### src/rtl/klein_pkg.sv
// Shared KLEIN-64 definitions: S-box, GF(2^8) doubling, 32-bit MixColumn, sizes, FSM states.
// Latency: n/a (pure functions and constants).
// Backpressure: n/a.
package klein_pkg;

    localparam int NROUNDS = 12;
    localparam int NBYTES  = 8;

    typedef enum logic [1:0] {
        ST_IDLE  = 2'd0,
        ST_LOAD  = 2'd1,
        ST_ROUND = 2'd2,
        ST_OUT   = 2'd3
    } fsm_t;

    function automatic logic [3:0] sbox(input logic [3:0] x);
        logic [3:0] y;
        case (x)
            4'h0: y = 4'h7;
            4'h1: y = 4'h4;
            4'h2: y = 4'hA;
            4'h3: y = 4'h9;
            4'h4: y = 4'h1;
            4'h5: y = 4'hF;
            4'h6: y = 4'hB;
            4'h7: y = 4'h0;
            4'h8: y = 4'hC;
            4'h9: y = 4'h3;
            4'hA: y = 4'h2;
            4'hB: y = 4'h6;
            4'hC: y = 4'h8;
            4'hD: y = 4'hE;
            4'hE: y = 4'hD;
            default: y = 4'h5;
        endcase
        return y;
    endfunction

    // Multiply by 2 in GF(2^8) modulo x^8+x^4+x^3+x+1.
    function automatic logic [7:0] xtime(input logic [7:0] b);
        return {b[6:0], 1'b0} ^ (b[7] ? 8'h1B : 8'h00);
    endfunction

    // AES MixColumn; bits [31:24] are byte 0 of the column.
    function automatic logic [31:0] mix_column(input logic [31:0] c);
        logic [7:0] a0, a1, a2, a3;
        logic [7:0] r0, r1, r2, r3;
        a0 = c[31:24];
        a1 = c[23:16];
        a2 = c[15:8];
        a3 = c[7:0];
        r0 = xtime(a0) ^ xtime(a1) ^ a1 ^ a2 ^ a3;
        r1 = a0 ^ xtime(a1) ^ xtime(a2) ^ a2 ^ a3;
        r2 = a0 ^ a1 ^ xtime(a2) ^ xtime(a3) ^ a3;
        r3 = xtime(a0) ^ a0 ^ a1 ^ a2 ^ xtime(a3);
        return {r0, r1, r2, r3};
    endfunction

endpackage

### src/rtl/klein64_round.sv
// One KLEIN-64 round plus the matching key-schedule step, purely combinational.
// Latency: 0 cycles. Backpressure: none.
// Ports: state/sk (in, 64b, byte 0 in [63:56]), rnd (in, round index i), state_next/sk_next (out).
module klein64_round
    import klein_pkg::*;
(
    input  logic [63:0] state,
    input  logic [63:0] sk,
    input  logic [4:0]  rnd,
    output logic [63:0] state_next,
    output logic [63:0] sk_next
);

    logic [63:0] t;
    logic [63:0] s;
    logic [63:0] r;
    logic [31:0] a;
    logic [31:0] b;
    logic [31:0] na;
    logic [31:0] nb;

    always_comb begin
        t = state ^ sk;
        s = '0;
        for (int n = 0; n < 16; n++) begin
            s[4*n +: 4] = sbox(t[4*n +: 4]);
        end
        // Rotate left by two bytes, then mix each 32-bit half.
        r = {s[47:0], s[63:48]};
        state_next = {mix_column(r[63:32]), mix_column(r[31:0])};

        // Key schedule: byte-rotate each half, Feistel swap, round constant, S-boxes.
        a  = {sk[55:32], sk[63:56]};
        b  = {sk[23:0],  sk[31:24]};
        na = b;
        nb = a ^ b;
        na[15:8]  = na[15:8] ^ {3'b000, rnd};
        nb[23:20] = sbox(nb[23:20]);
        nb[19:16] = sbox(nb[19:16]);
        nb[15:12] = sbox(nb[15:12]);
        nb[11:8]  = sbox(nb[11:8]);
        sk_next = {na, nb};
    end

endmodule

### src/rtl/klein_64.sv
// Alias wrapper exposing klein64 under the klein_64 instance name.
// Latency: identical to klein64. Backpressure: identical to klein64.
// Ports: same as klein64.
module klein_64 (
    input  logic       ck,
    input  logic       rst_n,
    input  logic       start,
    input  logic [0:7] inp,
    input  logic [0:7] key,
    output logic       ready,
    output logic [0:7] out
);

    klein64 u_core (
        .ck    (ck),
        .rst_n (rst_n),
        .start (start),
        .inp   (inp),
        .key   (key),
        .ready (ready),
        .out   (out)
    );

endmodule

### src/rtl/klein64.sv
// Byte-serial KLEIN-64 encryptor: loads 8 plaintext/key byte pairs, runs 12 rounds, streams 8 ciphertext bytes.
// Latency: first ciphertext byte 20 cycles after the start edge; one block per 29 cycles.
// Backpressure: none; start is ignored while a block is in flight, out is a fixed-rate stream qualified by ready.
// Ports: ck, rst_n (async active-low), start (pulse, byte 0), inp/key (byte in, bit 0 = MSB), ready, out (byte out).
module klein64
    import klein_pkg::*;
(
    input  logic       ck,
    input  logic       rst_n,
    input  logic       start,
    input  logic [0:7] inp,
    input  logic [0:7] key,
    output logic       ready,
    output logic [0:7] out
);

    fsm_t        fsm;
    fsm_t        fsm_nxt;
    logic [4:0]  cnt;
    logic [63:0] state_r;
    logic [63:0] sk_r;
    logic [63:0] out_sr;
    logic        ready_r;
    logic [63:0] state_nxt;
    logic [63:0] sk_nxt;

    // In ROUND, cnt holds the current round index 1..12.
    klein64_round u_round (
        .state      (state_r),
        .sk         (sk_r),
        .rnd        (cnt),
        .state_next (state_nxt),
        .sk_next    (sk_nxt)
    );

    always_ff @(posedge ck or negedge rst_n) begin
        if (!rst_n) begin
            fsm <= ST_IDLE;
        end else begin
            fsm <= fsm_nxt;
        end
    end

    always_comb begin
        fsm_nxt = fsm;
        case (fsm)
            ST_IDLE:  if (start)                    fsm_nxt = ST_LOAD;
            ST_LOAD:  if (cnt == 5'(NBYTES - 1))    fsm_nxt = ST_ROUND;
            ST_ROUND: if (cnt == 5'(NROUNDS))       fsm_nxt = ST_OUT;
            ST_OUT:   if (cnt == 5'(NBYTES))        fsm_nxt = ST_IDLE;
            default:                                fsm_nxt = ST_IDLE;
        endcase
    end

    // OUT spends cnt=0 loading the ciphertext, cnt=1..7 shifting, cnt=8 clearing.
    always_ff @(posedge ck or negedge rst_n) begin
        if (!rst_n) begin
            cnt     <= '0;
            state_r <= '0;
            sk_r    <= '0;
            out_sr  <= '0;
            ready_r <= 1'b0;
        end else begin
            case (fsm)
                ST_IDLE: begin
                    if (start) begin
                        state_r <= {state_r[55:0], inp};
                        sk_r    <= {sk_r[55:0], key};
                        cnt     <= 5'd1;
                    end
                end
                ST_LOAD: begin
                    state_r <= {state_r[55:0], inp};
                    sk_r    <= {sk_r[55:0], key};
                    cnt     <= (cnt == 5'(NBYTES - 1)) ? 5'd1 : cnt + 5'd1;
                end
                ST_ROUND: begin
                    state_r <= state_nxt;
                    sk_r    <= sk_nxt;
                    cnt     <= (cnt == 5'(NROUNDS)) ? 5'd0 : cnt + 5'd1;
                end
                ST_OUT: begin
                    if (cnt == 5'd0) begin
                        out_sr  <= state_r ^ sk_r;
                        ready_r <= 1'b1;
                        cnt     <= cnt + 5'd1;
                    end else if (cnt == 5'(NBYTES)) begin
                        out_sr  <= '0;
                        ready_r <= 1'b0;
                        cnt     <= 5'd0;
                    end else begin
                        out_sr  <= {out_sr[55:0], 8'h00};
                        cnt     <= cnt + 5'd1;
                    end
                end
                default: begin
                    cnt <= 5'd0;
                end
            endcase
        end
    end

    assign ready = ready_r;
    assign out   = ready_r ? out_sr[63:56] : 8'h00;

endmodule

### config.mk
export PLATFORM = asap7
export DESIGN_NAME = klein_64
export DESIGN_NICKNAME = d
export VERILOG_FILES = /design/src/rtl/klein_pkg.sv /design/src/rtl/klein64_round.sv /design/src/rtl/klein_64.sv /design/src/rtl/klein64.sv
export SDC_FILE = /design/constraint.sdc
export NUM_CORES = 1
export LEC_CHECK = 0
export ABC_AREA = 0
export BUFFER_PORTS_ARGS = -buffer_cell BUFx2_ASAP7_75t_R
export CAP_MARGIN = 30
export CORE_MARGIN = 1
export CORE_UTILIZATION = 50
export CORNER = TC
export CTS_BUF_LIST = BUFx8_ASAP7_75t_R
export DETAILED_ROUTE_END_ITERATION = 8
export PLACE_DENSITY_LB_ADDON = 0.15
export SYNTH_ARGS = -nofsm -noshare
export SYNTH_HDL_FRONTEND = slang
export SYNTH_SLANG_ARGS = --single-unit
### constraint.sdc
# times in ps, capacitances in fF
create_clock -name ck -period 490 [get_ports ck]
set_input_delay 24.5 -clock ck [delete_from_list [all_inputs] [get_ports ck]]
set_output_delay 24.5 -clock ck [all_outputs]
set_load 0.5 [all_outputs]
### asap7_excerpts/config.mk
# From asap7/config.mk (excerpt)
# A value set with ?= is a default, which the design's own settings replace.
export DONT_USE_CELLS          = *x1p*_ASAP7* *xp*_ASAP7*
export DONT_USE_CELLS          += SDF* ICG*
export IO_PLACER_H             ?= M4
export IO_PLACER_V             ?= M5
export MIN_ROUTING_LAYER       ?= M2
export MIN_CLK_ROUTING_LAYER   ?= M4
export MAX_ROUTING_LAYER       ?= M7
### asap7_excerpts/tech.lef
# From asap7/lef/asap7_tech_1x_201209.lef (excerpt)
LAYER M1
  TYPE ROUTING ;
  DIRECTION VERTICAL ;
  PITCH 0.036 ;
  WIDTH 0.018 ;
END M1
LAYER M2
  TYPE ROUTING ;
  DIRECTION HORIZONTAL ;
  WIDTH 0.018 ;
  PITCH 0.045 0.036 ;
END M2
LAYER M3
  TYPE ROUTING ;
  DIRECTION VERTICAL ;
  PITCH 0.036 ;
  WIDTH 0.018 ;
END M3
LAYER M4
  TYPE ROUTING ;
  DIRECTION HORIZONTAL ;
  PITCH 0.048 ;
  WIDTH 0.024 ;
END M4
LAYER M5
  TYPE ROUTING ;
  DIRECTION VERTICAL ;
  PITCH 0.048 ;
  WIDTH 0.024 ;
END M5
LAYER M6
  TYPE ROUTING ;
  DIRECTION HORIZONTAL ;
  PITCH 0.064 ;
  WIDTH 0.032 ;
END M6
LAYER M7
  TYPE ROUTING ;
  DIRECTION VERTICAL ;
  PITCH 0.064 ;
  WIDTH 0.032 ;
  TYPE ROUTING ;
  DIRECTION VERTICAL ;
END M7
# From asap7/lef/asap7sc7p5t_28_R_1x_220121a.lef (excerpt)
SITE asap7sc7p5t
  CLASS CORE ;
  SIZE 0.054 BY 0.270 ;
END asap7sc7p5t
### asap7_excerpts/setRC.tcl
# From asap7/setRC.tcl (excerpt)
# kohm/um and fF/um, for estimates until the routed wires are extracted.
set_layer_rc -layer M2 -resistance 4.62311E-02 -capacitance 1.84542E-01
set_layer_rc -layer M3 -resistance 3.63251E-02 -capacitance 1.53955E-01
set_layer_rc -layer M4 -resistance 2.03083E-02 -capacitance 1.89434E-01
set_layer_rc -layer M5 -resistance 1.93005E-02 -capacitance 1.71593E-01
set_layer_rc -layer M6 -resistance 1.18619E-02 -capacitance 1.76146E-01
set_layer_rc -layer M7 -resistance 1.25311E-02 -capacitance 1.47030E-01
set_wire_rc -signal -resistance 3.23151E-02 -capacitance 1.73323E-01
set_wire_rc -clock -resistance 5.13971E-02 -capacitance 1.44549E-01
### asap7_excerpts/cells.lib
/* An excerpt, not the whole library; the values are those that the flow read. It holds, for a
   selection of cell families, the type with the most instances after synthesis of run 1. It also
   covers part of the worst setup path after layout of run 1. Delay tables are given for some arcs
   of that path. Of an arc's conditions, only those that set its delay on the path are kept. The
   other tables are samples, cut to their first index points. Units and nominal conditions, the same
   in each file, are given once. Everything else is left out. */
/* asap7/lib/NLDM/asap7sc7p5t_AO_RVT_TT_nldm_211120.lib.gz */
library (asap7sc7p5t_AO_RVT_TT_nldm_211120) {
  delay_model : table_lookup;
  capacitive_load_unit (1,ff);
  leakage_power_unit : "1pW";
  time_unit : "1ps";
  voltage_unit : "1V";
  nom_temperature : 25;
  nom_voltage : 0.7;
  operating_conditions (PVT_0P7V_25C) {
    process : 1;
    temperature : 25;
    voltage : 0.7;
  }
  cell (AO21x1_ASAP7_75t_R) {
    area : 0.08748;
    leakage_power () {
      value : 121.333;
    }
    pin (Y) {
      direction : output;
      function : "(A1 * A2) + (B)";
    }
    pin (A1) {
      direction : input;
      capacitance : 0.556025;
    }
    pin (A2) {
      direction : input;
      capacitance : 0.57002;
    }
    pin (B) {
      direction : input;
      capacitance : 0.570737;
    }
  }
}
/* asap7/lib/NLDM/asap7sc7p5t_OA_RVT_TT_nldm_211120.lib.gz */
library (asap7sc7p5t_OA_RVT_TT_nldm_211120) {
  cell (OA211x2_ASAP7_75t_R) {
    area : 0.11664;
    leakage_power () {
      value : 158.446;
    }
    pin (Y) {
      direction : output;
      function : "(A1 * B * C) + (A2 * B * C)";
    }
    pin (A1) {
      direction : input;
      capacitance : 0.488092;
    }
    pin (A2) {
      direction : input;
      capacitance : 0.516908;
    }
    pin (B) {
      direction : input;
      capacitance : 0.393812;
    }
    pin (C) {
      direction : input;
      capacitance : 0.404454;
    }
  }
}
/* asap7/lib/NLDM/asap7sc7p5t_SEQ_RVT_TT_nldm_220123.lib */
library (asap7sc7p5t_SEQ_RVT_TT_nldm_220123) {
  power_lut_template (passive_power_template_7x1) {
    variable_1 : input_transition_time;
  }
  cell (DFFASRHQNx1_ASAP7_75t_R) {
    area : 0.37908;
    leakage_power () {
      value : 288.555;
    }
    pin (QN) {
      direction : output;
      function : "IQN";
    }
    pin (CLK) {
      direction : input;
      capacitance : 0.462899;
      internal_power () {
        when : "(!D * !RESETN * !SETN * !QN)";
        rise_power (passive_power_template_7x1) {
          index_1 ("5, 10, 20");
          values ( \
            "0.267014, 0.264108, 0.259228" \
          );
        }
      }
    }
    pin (D) {
      direction : input;
      capacitance : 0.561679;
    }
    pin (RESETN) {
      direction : input;
      capacitance : 0.73979;
    }
    pin (SETN) {
      direction : input;
      capacitance : 1.07945;
    }
    ff (IQN,IQNN) {
      clear : "!SETN";
      clocked_on : "CLK";
      next_state : "!D";
      preset : "!RESETN";
    }
  }
}
/* asap7/lib/NLDM/asap7sc7p5t_SIMPLE_RVT_TT_nldm_211120.lib.gz */
library (asap7sc7p5t_SIMPLE_RVT_TT_nldm_211120) {
  lu_table_template (delay_template_7x7_x1) {
    variable_1 : input_net_transition;
    variable_2 : total_output_net_capacitance;
  }
  cell (AND3x2_ASAP7_75t_R) {
    area : 0.10206;
    pin (Y) {
      direction : output;
      function : "(A * B * C)";
      timing () {
        related_pin : "B";
        timing_sense : positive_unate;
        timing_type : combinational;
        cell_rise (delay_template_7x7_x1) {
          index_1 ("5, 10, 20, 40, 80, 160, 320");
          index_2 ("1.44, 2.88, 5.76, 11.52, 23.04, 46.08, 92.16");
          values ( \
            "27.904, 32.1262, 39.1463, 51.4735, 74.7174, 120.482, 211.726", \
            "29.0595, 33.2905, 40.3121, 52.6386, 75.8912, 121.662, 212.906", \
            "31.3807, 35.5937, 42.6091, 54.9426, 78.1903, 123.965, 215.21", \
            "35.785, 40.0174, 47.0362, 59.3252, 82.5819, 128.347, 219.592", \
            "42.7308, 47.1305, 54.3106, 66.9038, 90.23, 136.007, 227.258", \
            "52.5649, 57.1398, 64.5052, 77.1534, 100.608, 146.65, 237.858", \
            "66.2112, 71.3897, 79.162, 92.08, 115.594, 161.449, 252.999" \
          );
        }
      }
    }
    pin (A) {
      direction : input;
      capacitance : 0.590458;
    }
    pin (B) {
      direction : input;
      capacitance : 0.550805;
    }
    pin (C) {
      direction : input;
      capacitance : 0.584114;
    }
  }
  cell (OR3x1_ASAP7_75t_R) {
    area : 0.08748;
    pin (Y) {
      direction : output;
      function : "(A) + (B) + (C)";
      timing () {
        related_pin : "C";
        timing_sense : positive_unate;
        timing_type : combinational;
        cell_rise (delay_template_7x7_x1) {
          index_1 ("5, 10, 20, 40, 80, 160, 320");
          index_2 ("0.72, 1.44, 2.88, 5.76, 11.52, 23.04, 46.08");
          values ( \
            "14.2553, 17.3658, 23.2396, 34.7111, 57.4736, 102.87, 193.593", \
            "16.0139, 19.159, 25.0419, 36.5235, 59.279, 104.677, 195.392", \
            "19.1532, 22.2542, 28.1275, 39.6234, 62.4006, 107.812, 198.546", \
            "23.645, 26.787, 32.7036, 44.2243, 67.0239, 112.446, 203.179", \
            "29.68, 32.863, 38.6719, 50.3791, 73.158, 118.585, 209.32", \
            "37.4762, 40.8174, 46.7366, 58.2082, 81.0515, 126.735, 217.438", \
            "46.9761, 50.6463, 56.7742, 68.2082, 91.0297, 136.649, 227.424" \
          );
        }
      }
    }
    pin (A) {
      direction : input;
      capacitance : 0.591509;
    }
    pin (B) {
      direction : input;
      capacitance : 0.553062;
    }
    pin (C) {
      direction : input;
      capacitance : 0.553348;
    }
  }
  cell (XNOR2x1_ASAP7_75t_R) {
    area : 0.17496;
    pin (Y) {
      direction : output;
      function : "(A * B) + (!A * !B)";
      timing () {
        related_pin : "B";
        timing_sense : positive_unate;
        timing_type : combinational;
        when : "A";
        cell_rise (delay_template_7x7_x1) {
          index_1 ("5, 10, 20, 40, 80, 160, 320");
          index_2 ("0.72, 1.44, 2.88, 5.76, 11.52, 23.04, 46.08");
          values ( \
            "19.3658, 21.4455, 24.9626, 31.2122, 42.8839, 65.7244, 111.225", \
            "20.511, 22.589, 26.14, 32.3842, 44.0577, 66.9062, 112.406", \
            "22.8288, 24.8575, 28.4191, 34.6626, 46.3444, 69.1634, 114.738", \
            "26.5616, 28.6793, 32.3506, 38.7145, 50.4464, 73.3085, 118.831", \
            "32.2689, 34.4642, 38.1911, 44.6538, 56.5189, 79.5159, 125.016", \
            "40.1021, 42.4455, 46.3233, 52.9193, 64.8515, 87.8972, 133.835", \
            "50.396, 53.0835, 57.3346, 64.2145, 76.3749, 99.424, 145.03" \
          );
        }
      }
    }
    pin (A) {
      direction : input;
      capacitance : 1.51956;
    }
    pin (B) {
      direction : input;
      capacitance : 1.51635;
    }
  }
  cell (XNOR2x2_ASAP7_75t_R) {
    area : 0.16038;
    leakage_power () {
      value : 236.537;
    }
    pin (Y) {
      direction : output;
      function : "(A * B) + (!A * !B)";
    }
    pin (A) {
      direction : input;
      capacitance : 0.972655;
    }
    pin (B) {
      direction : input;
      capacitance : 0.940348;
    }
  }
}
---- After elaboration in Yosys (flattened, before gate mapping) ----
Memory sizes are Yosys's and may differ from the RTL's.
Cells that the tools add are included.
W data, S select, Z words.
cells by class
  add/subtract/negate cells ............... 1
  equal/unequal tests ..................... 10
  mux-type cells .......................... 28
  bitwise operators ....................... 43
  reductions and logical operators ........ 7
operator list
  kind                   count
  $pmux W64 S3           2
  $mux W64               4
  $xor A8 B8 Y8          32
  $xor A8 B5 Y8          9
  $mux W5                13
  $xor A64 B64 Y64       1
  $xor A32 B32 Y32       1
  $pmux W5 S4            1
  $eq A5 B4 Y1 const B   2
  $mux W2                4
  $mux W8                1
  $pmux W2 S4            1
  $ne A2 B1 Y1 const B   3
  $add A5 B1 Y5 const B  1
  $eq A5 B3 Y1 const B   1
  $logic_not A5 Y1       1
  $eq A2 B2 Y1 const B   2
  $reduce_and A2 Y1      2
  $reduce_and A4 Y1      1
  $reduce_bool A3 Y1     1
  $eq A2 B1 Y1 const B   1
  $logic_not A2 Y1       1
  $mux W1                2
  $ne A2 B2 Y1 const B   1
  $reduce_bool A2 Y1     1
storage, ports and cells
  bits in registers ....................... 200
  bits in read-only memories .............. 1280
  word-level logic and storage cells ...... 115
  memories ................................ 20
memories
  memory            words  bits a word  read ports  clocked after memory_dff  write ports  line             source
  (no name shown)   16     4            1           0                         0            klein_pkg.sv:18  case (x)
  (no name shown)   16     4            1           0                         0            klein_pkg.sv:18
  (no name shown)   16     4            1           0                         0            klein_pkg.sv:18
  (no name shown)   16     4            1           0                         0            klein_pkg.sv:18
  (no name shown)   16     4            1           0                         0            klein_pkg.sv:18
  (no name shown)   16     4            1           0                         0            klein_pkg.sv:18
  14 more memories  --     --           --          --                        --           --

---- Logic depth before layout (Yosys ltp) ----
Gate-level depths: netlist of run 1.
An unclocked memory read counts as a cell.
  depth in word-level cells ............... 9
  mapped depth ............................ 9
  gate-level depth less buffers ........... 8

---- Cells and area by module ----
Synthesis of run 1 repeated with hierarchy kept, for this count alone.
unflattened totals
  cell total of the unflattened synthesis .. 2046
  area, all modules ....................... 275.897 µm²
modules (own cells, without submodules)
  module         times used  cells an instance  area an instance (µm²)  seq. area each (µm²)
  klein64        1           1277               176.272                 75.816
  klein64_round  1           769                99.625                  0.000

---- Worst setup path after synthesis of run 1 ----
OpenSTA, ideal clock, no wires.
  kind .................................... register to register
  start ................................... register u_core.sk_r[38]
  end ..................................... register u_core.state_r[39]
  arrival ................................. 362.4 ps
  path slack .............................. 101.6 ps
  stages on the path, launching flop included .. 9
  path buffers ............................ 0
  path through ............................ DFFASRHQNx1 XOR2x2 XNOR2x1 AOI221x1 XOR2x2 XNOR2x2 XNOR2x1 OA21x2 AOI21x1
on the way
  longest elaborated chain between the ends .. 6
ends and longest elaborated chain
  element                     line                 source
  from (decl)                 klein64.sv:21        logic [63:0] sk_r;
  from (signal assigned)      klein64.sv:68        sk_r <= {sk_r[55:0], key};
  from (signal assigned)      klein64.sv:74        sk_r <= {sk_r[55:0], key};
  from (signal assigned)      klein64.sv:79        sk_r <= sk_nxt;
  $xor A64 B64 Y64            klein64_round.sv:23  t = state ^ sk;
  $mem_v2 Z16 W4              --
  $xor A8 B8 Y8 (3 in a row)  klein_pkg.sv:55      r3 = xtime(a0) ^ a0 ^ a1 ^ a2 ^ xtime(a3);
  $pmux W64 S3                klein64.sv:64        case (fsm)
  to (signal assigned)        klein64.sv:67        state_r <= {state_r[55:0], inp};
  to (signal assigned)        klein64.sv:73        state_r <= {state_r[55:0], inp};
  to (signal assigned)        klein64.sv:78        state_r <= state_nxt;
  to (decl)                   klein64.sv:20        logic [63:0] state_r;
Every way passes these cells.
A chain may end at the register's enable or synchronous reset.

---- Final worst setup path of run 1 ----
  start ................................... register u_core.sk_r[38]
  end ..................................... register u_core.state_r[57]
on the way
  longest elaborated chain between the ends .. 9
ends and longest elaborated chain
  element                     line                 source
  $xor A64 B64 Y64            klein64_round.sv:23
  $mem_v2 Z16 W4              --
  $mux W5                     klein_pkg.sv:41      return {b[6:0], 1'b0} ^ (b[7] ? 8'h1B : 8'h00);
  $xor A8 B5 Y8               klein_pkg.sv:41
  $xor A8 B8 Y8 (4 in a row)  klein_pkg.sv:52      r0 = xtime(a0) ^ xtime(a1) ^ a1 ^ a2 ^ a3;
  $pmux W64 S3                klein64.sv:64
Every way passes these cells.

---- The excerpt's cells in the synthesized netlist of run 1 ----
cells by type
  cell                           count  total area (µm²)
  XNOR2x2                        253    40.576
  DFFASRHQNx1                    200    75.816
  AO21x1                         137    11.985
  OA211x2                        135    15.746
  OR3x1                          80     6.998
  XNOR2x1                        9      1.575
  AND3x2                         1      0.102
  types not in the excerpt (32)  938    96.782
  total                          1753   249.580

---- Cell delays on the worst setup path of the routed design of run 1 ----
Loads are pin plus wire capacitance. Wire resistance can move a delay away from a plain table lookup.
start of the path
  kind .................................... register to register
  launch clock arrival .................... 72.9 ps
arcs
  cell         pins       edge in and out  wire delay to the input (ps)  input slew (ps)  fanout  load capacitance (fF)  cell delay (ps)  arrival at the output (ps)
  DFFASRHQNx1  CLK -> QN  rise -> fall     0.0                           21.1             4       5.61                   84.9             157.7
  XOR2x2       B -> Y     fall -> rise     0.4                           57.5             7       7.08                   59.8             217.9
  XNOR2x1      B -> Y     rise -> rise     1.0                           38.8             4       3.28                   32.9             251.8
  AOI221x1     A2 -> Y    rise -> fall     0.2                           38.9             6       6.37                   56.1             308.2
  XOR2x2       A -> Y     fall -> rise     1.0                           94.7             5       6.57                   63.2             372.3
  XNOR2x1      A -> Y     rise -> rise     1.2                           36.7             1       1.55                   30.3             403.8
  XNOR2x1      B -> Y     rise -> rise     0.1                           25.6             2       1.87                   27.0             430.9
  OR3x1        C -> Y     rise -> rise     0.1                           25.7             1       0.59                   19.9             450.8
  AND3x2       B -> Y     rise -> rise     0.0                           11.2             1       0.68                   27.1             477.9
at the end point
  arrival ................................. 478.0 ps
  required time ........................... 543.2 ps
  path slack .............................. 65.2 ps

==> results.toml, run 1 <==
[outcome]
status = "finished, violations left"
violations = "negative hold slack"

[place]
dp_hpwl_mm = 4.427
gp_congestion = 0.5950
io_buffers = 27

[synth]
syn-cell-area_sq_um = 249.6
synth_comb_area_leader = "compound AO/OA/AOI/OAI gates"
postSynthCellCount = 1753
yosysUniqueCellTypes = 39
synth-async-reset-ratio_pct = 100.0
yosys.area_share.simple_pct = 13.21
synth_flop_cell = "DFFASRHQNx1"
synthAdderAreaFrac_pct = 0.9464
yosys_warnings = 1
ys_ff_latch = 200
syn_area_per_cell_sq_um = 0.1424
synth_compound_area_share_pct = 25.13
ys_seq_area_share_pct = 30.38
synthXorXnorAreaFrac_pct = 24.92

[clocking]
cts_tree = "done"
max-clock-path-buffers = 2
htreeDepth = 4
cts_resized = 0
clkTransAtPathRegs_ps = 21
cts_buffers = 17
clock_latency_ps = 74
clkSinkCount = 200
cts-root-buf = "BUFx8"

[sta]
setup_viol = 0
maxSlewViolCount = 0
max_freq_mhz = 2354
tightestPinTransition_ps = 312.0
skew_ps = 6.642
min_period_over_period_pct = 86.69
hold_violations = 1
timing.hold.ws_ps = -0.4984
rsz0062_at_grt = "no"
period_needed_ps = 424.8
setup_tns_ps = 0
slew_headroom_pct = 2.492

[run]
maxCapViolations = 0

[critical_path]
worstSetupStartpoint = "u_core.sk_r[38]$_DFFE_PN0P_"
critical_path_class = "flip-flop to flip-flop"
startpoint_type = "flip-flop"
reg2reg_from = "u_core.sk_r[38]$_DFFE_PN0P_"
worstPathRequired_ps = 543
setup.worst_path.end_class = "flip-flop"
cp.arrival_ps = 478
crit_path_max_fanout = 7

[floorplan]
die_width_um = 24.34
ios = 28
dieArea_sq_um = 592.5
num_rows = 82
fp.dieH_um = 24.34
start_util_pct = 50.55
coreArea_sq_um = 493.8

[grt]
grt_overflow = 0
grt_max_degree = 85
grt_pass1_vias = 15100
grt_pass1_wl_mm = 8.986
grt_util_all_layers_pct = 12.42

[finish]
layout_common_cells = "253 x XNOR2x2, 200 x DFFASRHQNx1, 200 x TIEHIx1, 137 x AO21x1, 135 x OA211x2"
num_antenna_cells = 0
drive_above_1_share_pct = 37.53
fill_cells = 2628
syn_to_final_growth_pct = 6.479
layout.nets = 1953
layout_commonest_cell = "XNOR2x2"

[route]
drc = 0
drt_iter0_drc = 507
final_antenna_net_count = 0
drtPass1Iterations = 6
wl_per_cell_um = 2.870
dr_total_vias = 17560
avgViaCountPerCell = 8.327
postRouteWirelength_mm = 6.053

[hold_path]
worstHoldPathType = "input port to asynchronous set/reset pin"
-- flip-flops by register name, indices dropped and copies added (netlist names) --
register and flops:
u_core.sk_r 64, u_core.state_r 64, u_core.out_sr 64, u_core.cnt 5
u_core.ready 1, u_core.fsm 2
-- worst paths after layout --
check / endpoint / slack, ps / cells past startpoint
setup / recovery: u_core.state_r[57]$_DFFE_PN0P_ / 65 / 8
hold / removal: u_core.state_r[41]$_DFFE_PN0P_ / -0.5 / 3
setup reg to reg: u_core.state_r[57]$_DFFE_PN0P_ / 65 / 8
hold reg to reg: u_core.out_sr[5]$_DFFE_PN0P_ / 56 / 1
max in group asynchronous: u_core.sk_r[14]$_DFFE_PN0P_ / 328 / 4
min in group ck: u_core.state_r[5]$_DFFE_PN0P_ / 5 / 5
-- cell type report --
| cell class | count | area (sq um) | area share (%) |
|---|---|---|---|
| Timing Repair Buffer | 74 | 6.619 | 2.491 |
| Sequential cell | 200 | 75.82 | 28.53 |
| Clock buffer | 18 | 3.149 | 1.185 |
| Clock inverter | 12 | 1.181 | 0.4444 |
| Tie cell | 200 | 8.748 | 3.292 |
| Inverter | 119 | 5.205 | 1.959 |
| Tap cell | 164 | 4.782 | 1.800 |
| Multi-Input combinational cell | 1322 | 160.2 | 60.30 |
-- metal layers --
| metal | wire [um] | GRT usage [%] | vias up | part of all wire (%) |
|---|---|---|---|---|
| M5 | 55 | 1.529 | 0 | 0.91 |
| M6 | 0 | 0 | 0 | 0 |
| M7 | 0 | 0 | - | 0 |
| M4 | 659 | 3.973 | 68 | 11 |
| M3 | 2955 | 24.59 | 1068 | 49 |
| M2 | 2382 | 30.66 | 10150 | 39 |
| M1 | - | - | 6276 | - |
-- stage by stage --
step                      cell area [sq um]  hold WS [ps]  utilization [%]  setup WS (ps)  cells
after floorplan                       258.3         3.337                -          101.6   1952
after global placement                260.1         56.12            52.68          79.74   2061
after detailed placement              260.1         56.53            52.68          73.13   2061
after CTS                             265.7        0.9616            53.81          70.22   2108
after global routing                  265.8        0.6591            53.82          56.81   2109
final                                 265.8       -0.4984            53.82          65.24   2109
-- logic make-up (layout without fill, tap and decap cells) --
family / count (synthesis) / count (layout)
compound gates: 560 / 560
xor+xnor: 387 / 387
fa+ha+maj: 18 / 18
buf+inv: 230 / 223
flops: 200 / 200
other cells: 1 / 200
simple gates: 357 / 357
-- timing repair --
item,4_1_cts,5_1_grt
hold endpoints to repair,104,1
hold buffers,17,1
setup buffers,0,0
-- critical path, cell delays in order, from the launching register on --
cell	delay, ps
DFFASRHQNx1	85
XOR2x2	60
XNOR2x1	33
AOI221x1	56
XOR2x2	63
XNOR2x1	30
XNOR2x1	27
OR3x1	20
AND3x2	27
-- synth_stat cells (all sizes together), types with 26 or more instances --
library cell / number / area share [%]
XNOR2: 262 / 17
DFFASRHQN: 200 / 30
AO21: 137 / 4.8
OA211: 135 / 6.3
AOI21: 125 / 5.8
XOR2: 125 / 8.0
INV: 119 / 2.1
BUF: 111 / 3.3
AND3: 97 / 3.4
OR3: 80 / 2.8
NAND2: 72 / 2.5
OA21: 52 / 2.1
AO32: 43 / 2.0
NOR2: 35 / 1.2
AND2: 26 / 0.91
OAI21: 26 / 1.2
Power of run 1 is not shown: default switching activity piles up to over one toggle a cycle in this logic, so the estimate is an artifact.
==> run 2: changes to the inputs <==
Settings changed: ABC_AREA 0 to 1, TNS_END_PERCENT set to 50.
==> run 2 against run 1 <==
Effect of this change: the run still ends with negative hold slack unresolved; area after synthesis is 10% higher; maximum frequency is 3.4% higher; routed wire length is 8.3% higher; final area is 10% higher; critical path depth is 2 higher; hold slack worse by 2.3 ps; die area is 9.4% higher; worst setup slack better by 14 ps; via count is 12% higher; non-clock buffer count is 2 lower; core utilization is 0.11 points higher; count of clock-buffer cells in the layout is 1 higher; critical endpoint is now u_core.state_r[27]$_DFFE_PN0P_; highest routed layer unchanged.
==> results.toml, run 2 <==
[finish]
top_regs = "u_core.out_sr (64), u_core.sk_r (64), u_core.state_r (64)"
num_antenna_cells = 0
layout.nets = 2339
stdcell_count = 2503
syn_to_final_growth_pct = 6.423
fill_cells = 2925
drive_above_1_share_pct = 25.01
stdcell_area_sq_um = 292.8
layout_commonest_cell = "NOR2x1"
layout_common_cells = "273 x NOR2x1, 213 x AO21x1, 208 x NAND2x1, 206 x XOR2x2, 205 x OAI21x1"

[critical_path]
rrSetupSlack_ps = 79
setup.worst_path.end_class = "flip-flop"
cp.arrival_ps = 462
max_stage_delay_ps = 92
startpoint_type = "flip-flop"
critPathTopFamily = "compound AO/OA/AOI/OAI gates"
cpMostUsedCell = "OAI21x1"
slowest_stage = "DFFASRHQNx1"
reg2reg_from = "u_core.sk_r[13]$_DFFE_PN0P_"
crit_path_max_fanout = 10
rr_endpoint = "u_core.state_r[27]$_DFFE_PN0P_"
critical_path_class = "flip-flop to flip-flop"
critPathBufInv = 0
crit_chain = "XNOR2x1, OAI21x1, OAI21x1, OAI21x1, NOR2x1, NOR2x1, NOR2x1, OAI21x1, AOI21x1, OAI21x1"
reg2reg_depth = 10
worstPathRequired_ps = 541

[sta]
slew_headroom_pct = 7.711
hold_violations = 1
period_needed_ps = 410.9
maxSlewViolCount = 0
worst_slack_ps = 79.12
tightestPinTransition_ps = 295.3
min_period_over_period_pct = 83.85
setup_tns_ps = 0
max_freq_mhz = 2434
rsz0062_at_grt = "no"
setup_viol = 0
skew_ps = 6.758
timing.hold.ws_ps = -2.802

[floorplan]
fp.dieH_um = 25.46
start_util_pct = 50.68
ios = 28
coreArea_sq_um = 542.9
die_width_um = 25.46
num_rows = 86
dieArea_sq_um = 648.1

[synth]
ys_ff_latch = 200
syn_area_per_cell_sq_um = 0.1300
synth_flop_cell = "DFFASRHQNx1"
syn-cell-area_sq_um = 275.1
synthMostInstantiatedCell = "NOR2x1"
synth_area_leaders = "DFFASRHQNx1 28%, XOR2x2 12%, OAI21x1 8.7%"
postSynthCellCount = 2116
yosys_warnings = 1
synth-async-reset-ratio_pct = 100.0
synth_top_cells_by_count = "273 x NOR2x1, 213 x AO21x1, 208 x NAND2x1"
yosys.area.top_type = "DFFASRHQNx1"
yosysUniqueCellTypes = 38
ys_seq_area_share_pct = 27.56
synth_top_area_share_pct = 27.56

[clocking]
clkSinkCount = 200
htreeDepth = 4
cts_resized = 0
clkTransAtPathRegs_ps = 20
cts_buffers = 17
cts_setup_buffers = 0
max-clock-path-buffers = 2
cts_tree = "done"
clock_latency_ps = 72
hold_buffers = 25
cts-root-buf = "BUFx8"

[route]
drtPass1Iterations = 4
dr_total_vias = 19600
avgViaCountPerCell = 7.831
final_antenna_net_count = 0
drt_iter0_drc = 373
wl_per_cell_um = 2.619
postRouteWirelength_mm = 6.556
drc = 0

[grt]
grt_pass1_wl_mm = 9.810
grt_max_degree = 100
grt_overflow = 0
grt_util_all_layers_pct = 12.28
grt_pass1_vias = 17360

[outcome]
status = "finished, violations left"
violations = "negative hold slack"

[place]
dpl_worst_slack_ps = 79.96
placed_area_sq_um = 286.7
dp_hpwl_mm = 4.856
gp_congestion = 0.5881
place_inst = 2448
io_buffers = 27

[run]
maxCapViolations = 0

[hold_path]
worstHoldPathType = "input port to asynchronous set/reset pin"
-- run 2: worst max path at each step --
| stage | from | endpoint | slack, ps | cells after the start |
|---|---|---|---|---|
| after floorplan | u_core.sk_r[14]$_DFFE_PN0P_ | u_core.state_r[25]$_DFFE_PN0P_ | 128 | 12 |
| after detailed placement | u_core.sk_r[13]$_DFFE_PN0P_ | u_core.state_r[27]$_DFFE_PN0P_ | 80 | 10 |
| after global routing | u_core.sk_r[13]$_DFFE_PN0P_ | u_core.state_r[27]$_DFFE_PN0P_ | 60 | 10 |
| after global placement | u_core.sk_r[13]$_DFFE_PN0P_ | u_core.state_r[27]$_DFFE_PN0P_ | 88 | 10 |
| after CTS | u_core.sk_r[13]$_DFFE_PN0P_ | u_core.state_r[27]$_DFFE_PN0P_ | 81 | 10 |
| final | u_core.sk_r[13]$_DFFE_PN0P_ | u_core.state_r[27]$_DFFE_PN0P_ | 79 | 10 |
-- run 2: cell families (layout without fill, tap and decap cells) --
logic type	Yosys count	in the layout	synth area share, %
flops	200	200	27.56
simple gates	633	633	20.80
compound gates	695	695	27.98
buf+inv	278	294	5.580
xor+xnor	309	309	18.07
other cells	1	200	0.01590
-- run 2: through the flow --
step | utilization [%] | hold WS (ps)
4_1_cts | 53.93 | 0.3083
3_5_place_dp | 52.81 | 52.59
5_1_grt | 53.93 | 0.1846
2_1_floorplan | - | 3.337
6_report | 53.93 | -2.802
3_3_place_gp | 52.81 | 51.96
-- run 2: metal layers --
metal  wire length [um]  global-route usage [%]  up-vias  part of all wire [%]
M1                    -                       -     7211                     -
M2                 2461                   28.43    11250                    38
M3                 3451                   26.64     1076                    53
M4                  562                   2.299       60                   8.6
M5                   80                   2.009        0                   1.2
M6                    0                       0        0                     0
M7                    0                       0        -                     0
-- run 2: layout make-up --
cell class,count,area [sq um],area share (%)
clock buffer,19,3.324,1.135
clock inverter,11,0.9331,0.3187
inverter,192,8.704,2.973
multi-input combinational,1637,183.9,62.81
sequential,200,75.82,25.89
tap,172,5.016,1.713
tie,200,8.748,2.988
timing repair buffer,72,6.342,2.166
-- run 2: worst min-delay path, stage by stage --
cell	delay [ps]
BUFx2	13
BUFx2	16
BUFx5	43
Power of run 2 is left out for the same reason.
==> run 3: changes to the inputs <==
Clock period 490 ps to 340 ps, I/O delays scaled along.
==> run 3 against run 2 <==
Effect of this change: the flow finishes with violations (negative setup slack); first-iteration DRC count is 23% higher; final area is 15% higher; via count is 10% higher; critical path depth stayed put; maximum frequency is 12% higher; hold slack better by 7.9 ps; core utilization is 8.2 points higher; clock skew is 0.67 ps higher; register-to-register slack worse by 110 ps; largest cell class unchanged.
==> results.toml, run 3 (synthesized netlist as in run 2, its figures left out) <==
[route]
avgViaCountPerCell = 7.345
wl_m2_mm = 2.560
wl_m4_um = 659
postRouteWirelength_mm = 7.134
drt_iter0_drc = 458
dr_total_vias = 21640
drc = 0
m3WireLength_mm = 3.784
final_antenna_net_count = 0
drtPass1Iterations = 4
wl_per_cell_um = 2.422

[sta]
slew_headroom_pct = 26.62
hold_violations = 0
min_period_over_period_pct = 107.9
setup_tns_ps = -801.3
rsz0062_at_grt = "yes"
max_freq_mhz = 2725
skew_ps = 7.430
setup_viol = 61
worst_slack_ps = -26.93
period_needed_ps = 366.9
maxSlewViolCount = 0
timing.hold.ws_ps = 5.118
tightestPinTransition_ps = 234.8

[finish]
layout_commonest_cell = "BUFx3"
top_regs = "u_core.out_sr (64), u_core.sk_r (64), u_core.state_r (64)"
fill_cells = 3012
multi_input_area_sq_um = 186.3
syn_to_final_growth_pct = 22.52
utilization_pct = 62.09
num_antenna_cells = 0
layout.nets = 2780
layout_common_cells = "396 x BUFx3, 250 x NOR2x1, 213 x AO21x1, 206 x XOR2x2, 205 x OAI21x1"
seqCellArea_sq_um = 75.82
drive_above_1_share_pct = 38.82

[floorplan]
die_width_um = 25.46
coreArea_sq_um = 542.9
ios = 28
dieArea_sq_um = 648.1
start_util_pct = 50.68
num_rows = 86
fp.dieH_um = 25.46

[clocking]
cts-root-buf = "BUFx8"
clkSinkCount = 200
clkTransAtPathRegs_ps = 21
max-clock-path-buffers = 2
clock_latency_ps = 73
cts_buffers = 17
cts_tree = "done"
htreeDepth = 4

[run]
maxCapViolations = 0

[critical_path]
startpoint_type = "flip-flop"
critical_path_class = "flip-flop to flip-flop"
crit_path_end = "u_core.state_r[11]$_DFFE_PN0P_"
crit_path_max_fanout = 6
rrSetupSlack_ps = -27
worstPathRequired_ps = 392
worstSetupStartpoint = "u_core.state_r[53]$_DFFE_PN0P_"
reg2reg_depth = 10
cp.arrival_ps = 419
setup.worst_path.end_class = "flip-flop"
reg2reg_from = "u_core.state_r[53]$_DFFE_PN0P_"
rr_endpoint = "u_core.state_r[11]$_DFFE_PN0P_"

[hold_path]
worstHoldPathType = "input port to flip-flop"

[grt]
grt_util_all_layers_pct = 13.43
grt_use_m4_pct = 1.838
grt_overflow = 0
grt-busiest-layer = "M2"
grt_pass1_wl_mm = 10.80
grt_pass1_vias = 19560
globalRoutem2Util_pct = 30.98
grt_use_m3_pct = 29.55
grt_max_degree = 79

[outcome]
status = "finished, violations left"
violations = "negative setup slack"

[place]
io_buffers = 27
gp_congestion = 0.5826
dp_hpwl_mm = 5.462
[run 3: worst min-delay path by stage]
stage,cells past startpoint,from,endpoint
after floorplan,0,rst_n,u_core.cnt[0]$_DFFE_PN0P_
after global placement,1,rst_n,u_core.state_r[38]$_DFFE_PN0P_
after detailed placement,1,rst_n,u_core.state_r[38]$_DFFE_PN0P_
after CTS,4,key[5],u_core.sk_r[2]$_DFFE_PN0P_
after global routing,5,start,u_core.cnt[4]$_DFFE_PN0P_
final,5,start,u_core.cnt[4]$_DFFE_PN0P_
[run 3: area by class of cell]
type / instances / area share, %
sequential: 200 / 22.49
inverter: 192 / 2.673
clock inverter: 14 / 0.4801
tie: 200 / 2.595
multi-input combinational: 1637 / 55.26
timing repair buffer: 513 / 14.08
clock buffer: 18 / 0.9343
tap: 172 / 1.488
[run 3: critical path: stages, from the launching register on]
cell and delay [ps]:
DFFASRHQNx1 81, XNOR2x2 56, OAI21x1 18, NOR2x1 19, NOR2x2 23, BUFx6f 26, XOR2x2 30, XOR2x2 42
AND2x2 24, NOR2x1 12, OAI21x1 12
[run 3: repair_timing]
item,CTS,global route
hold buffers,34,2
setup endpoints to repair,63,64
resized for setup,37,23
pin swaps,91,65
setup buffers,31,21
endpoints found under the hold margin,55,2
[run 3: metrics by stage]
stage          worst slack [ps]  std cells  cell area [sq um]
6_report                 -26.93       2946              337.1
3_5_place_dp             -30.52       2826              322.3
4_1_cts                  -20.88       2923              333.9
5_1_grt                  -32.36       2946              337.1
2_1_floorplan            -20.41       2315              284.3
3_3_place_gp             -30.27       2826              322.3
[run 3: routing by layer]
layer / part of all wire, % / up-vias
M1: - / 8099
M2: 36 / 12250
M3: 53 / 1202
M4: 9.2 / 87
M5: 1.8 / 0
M6: 0 / 0
M7: 0 / -
Power of run 3 is left out for the same reason.
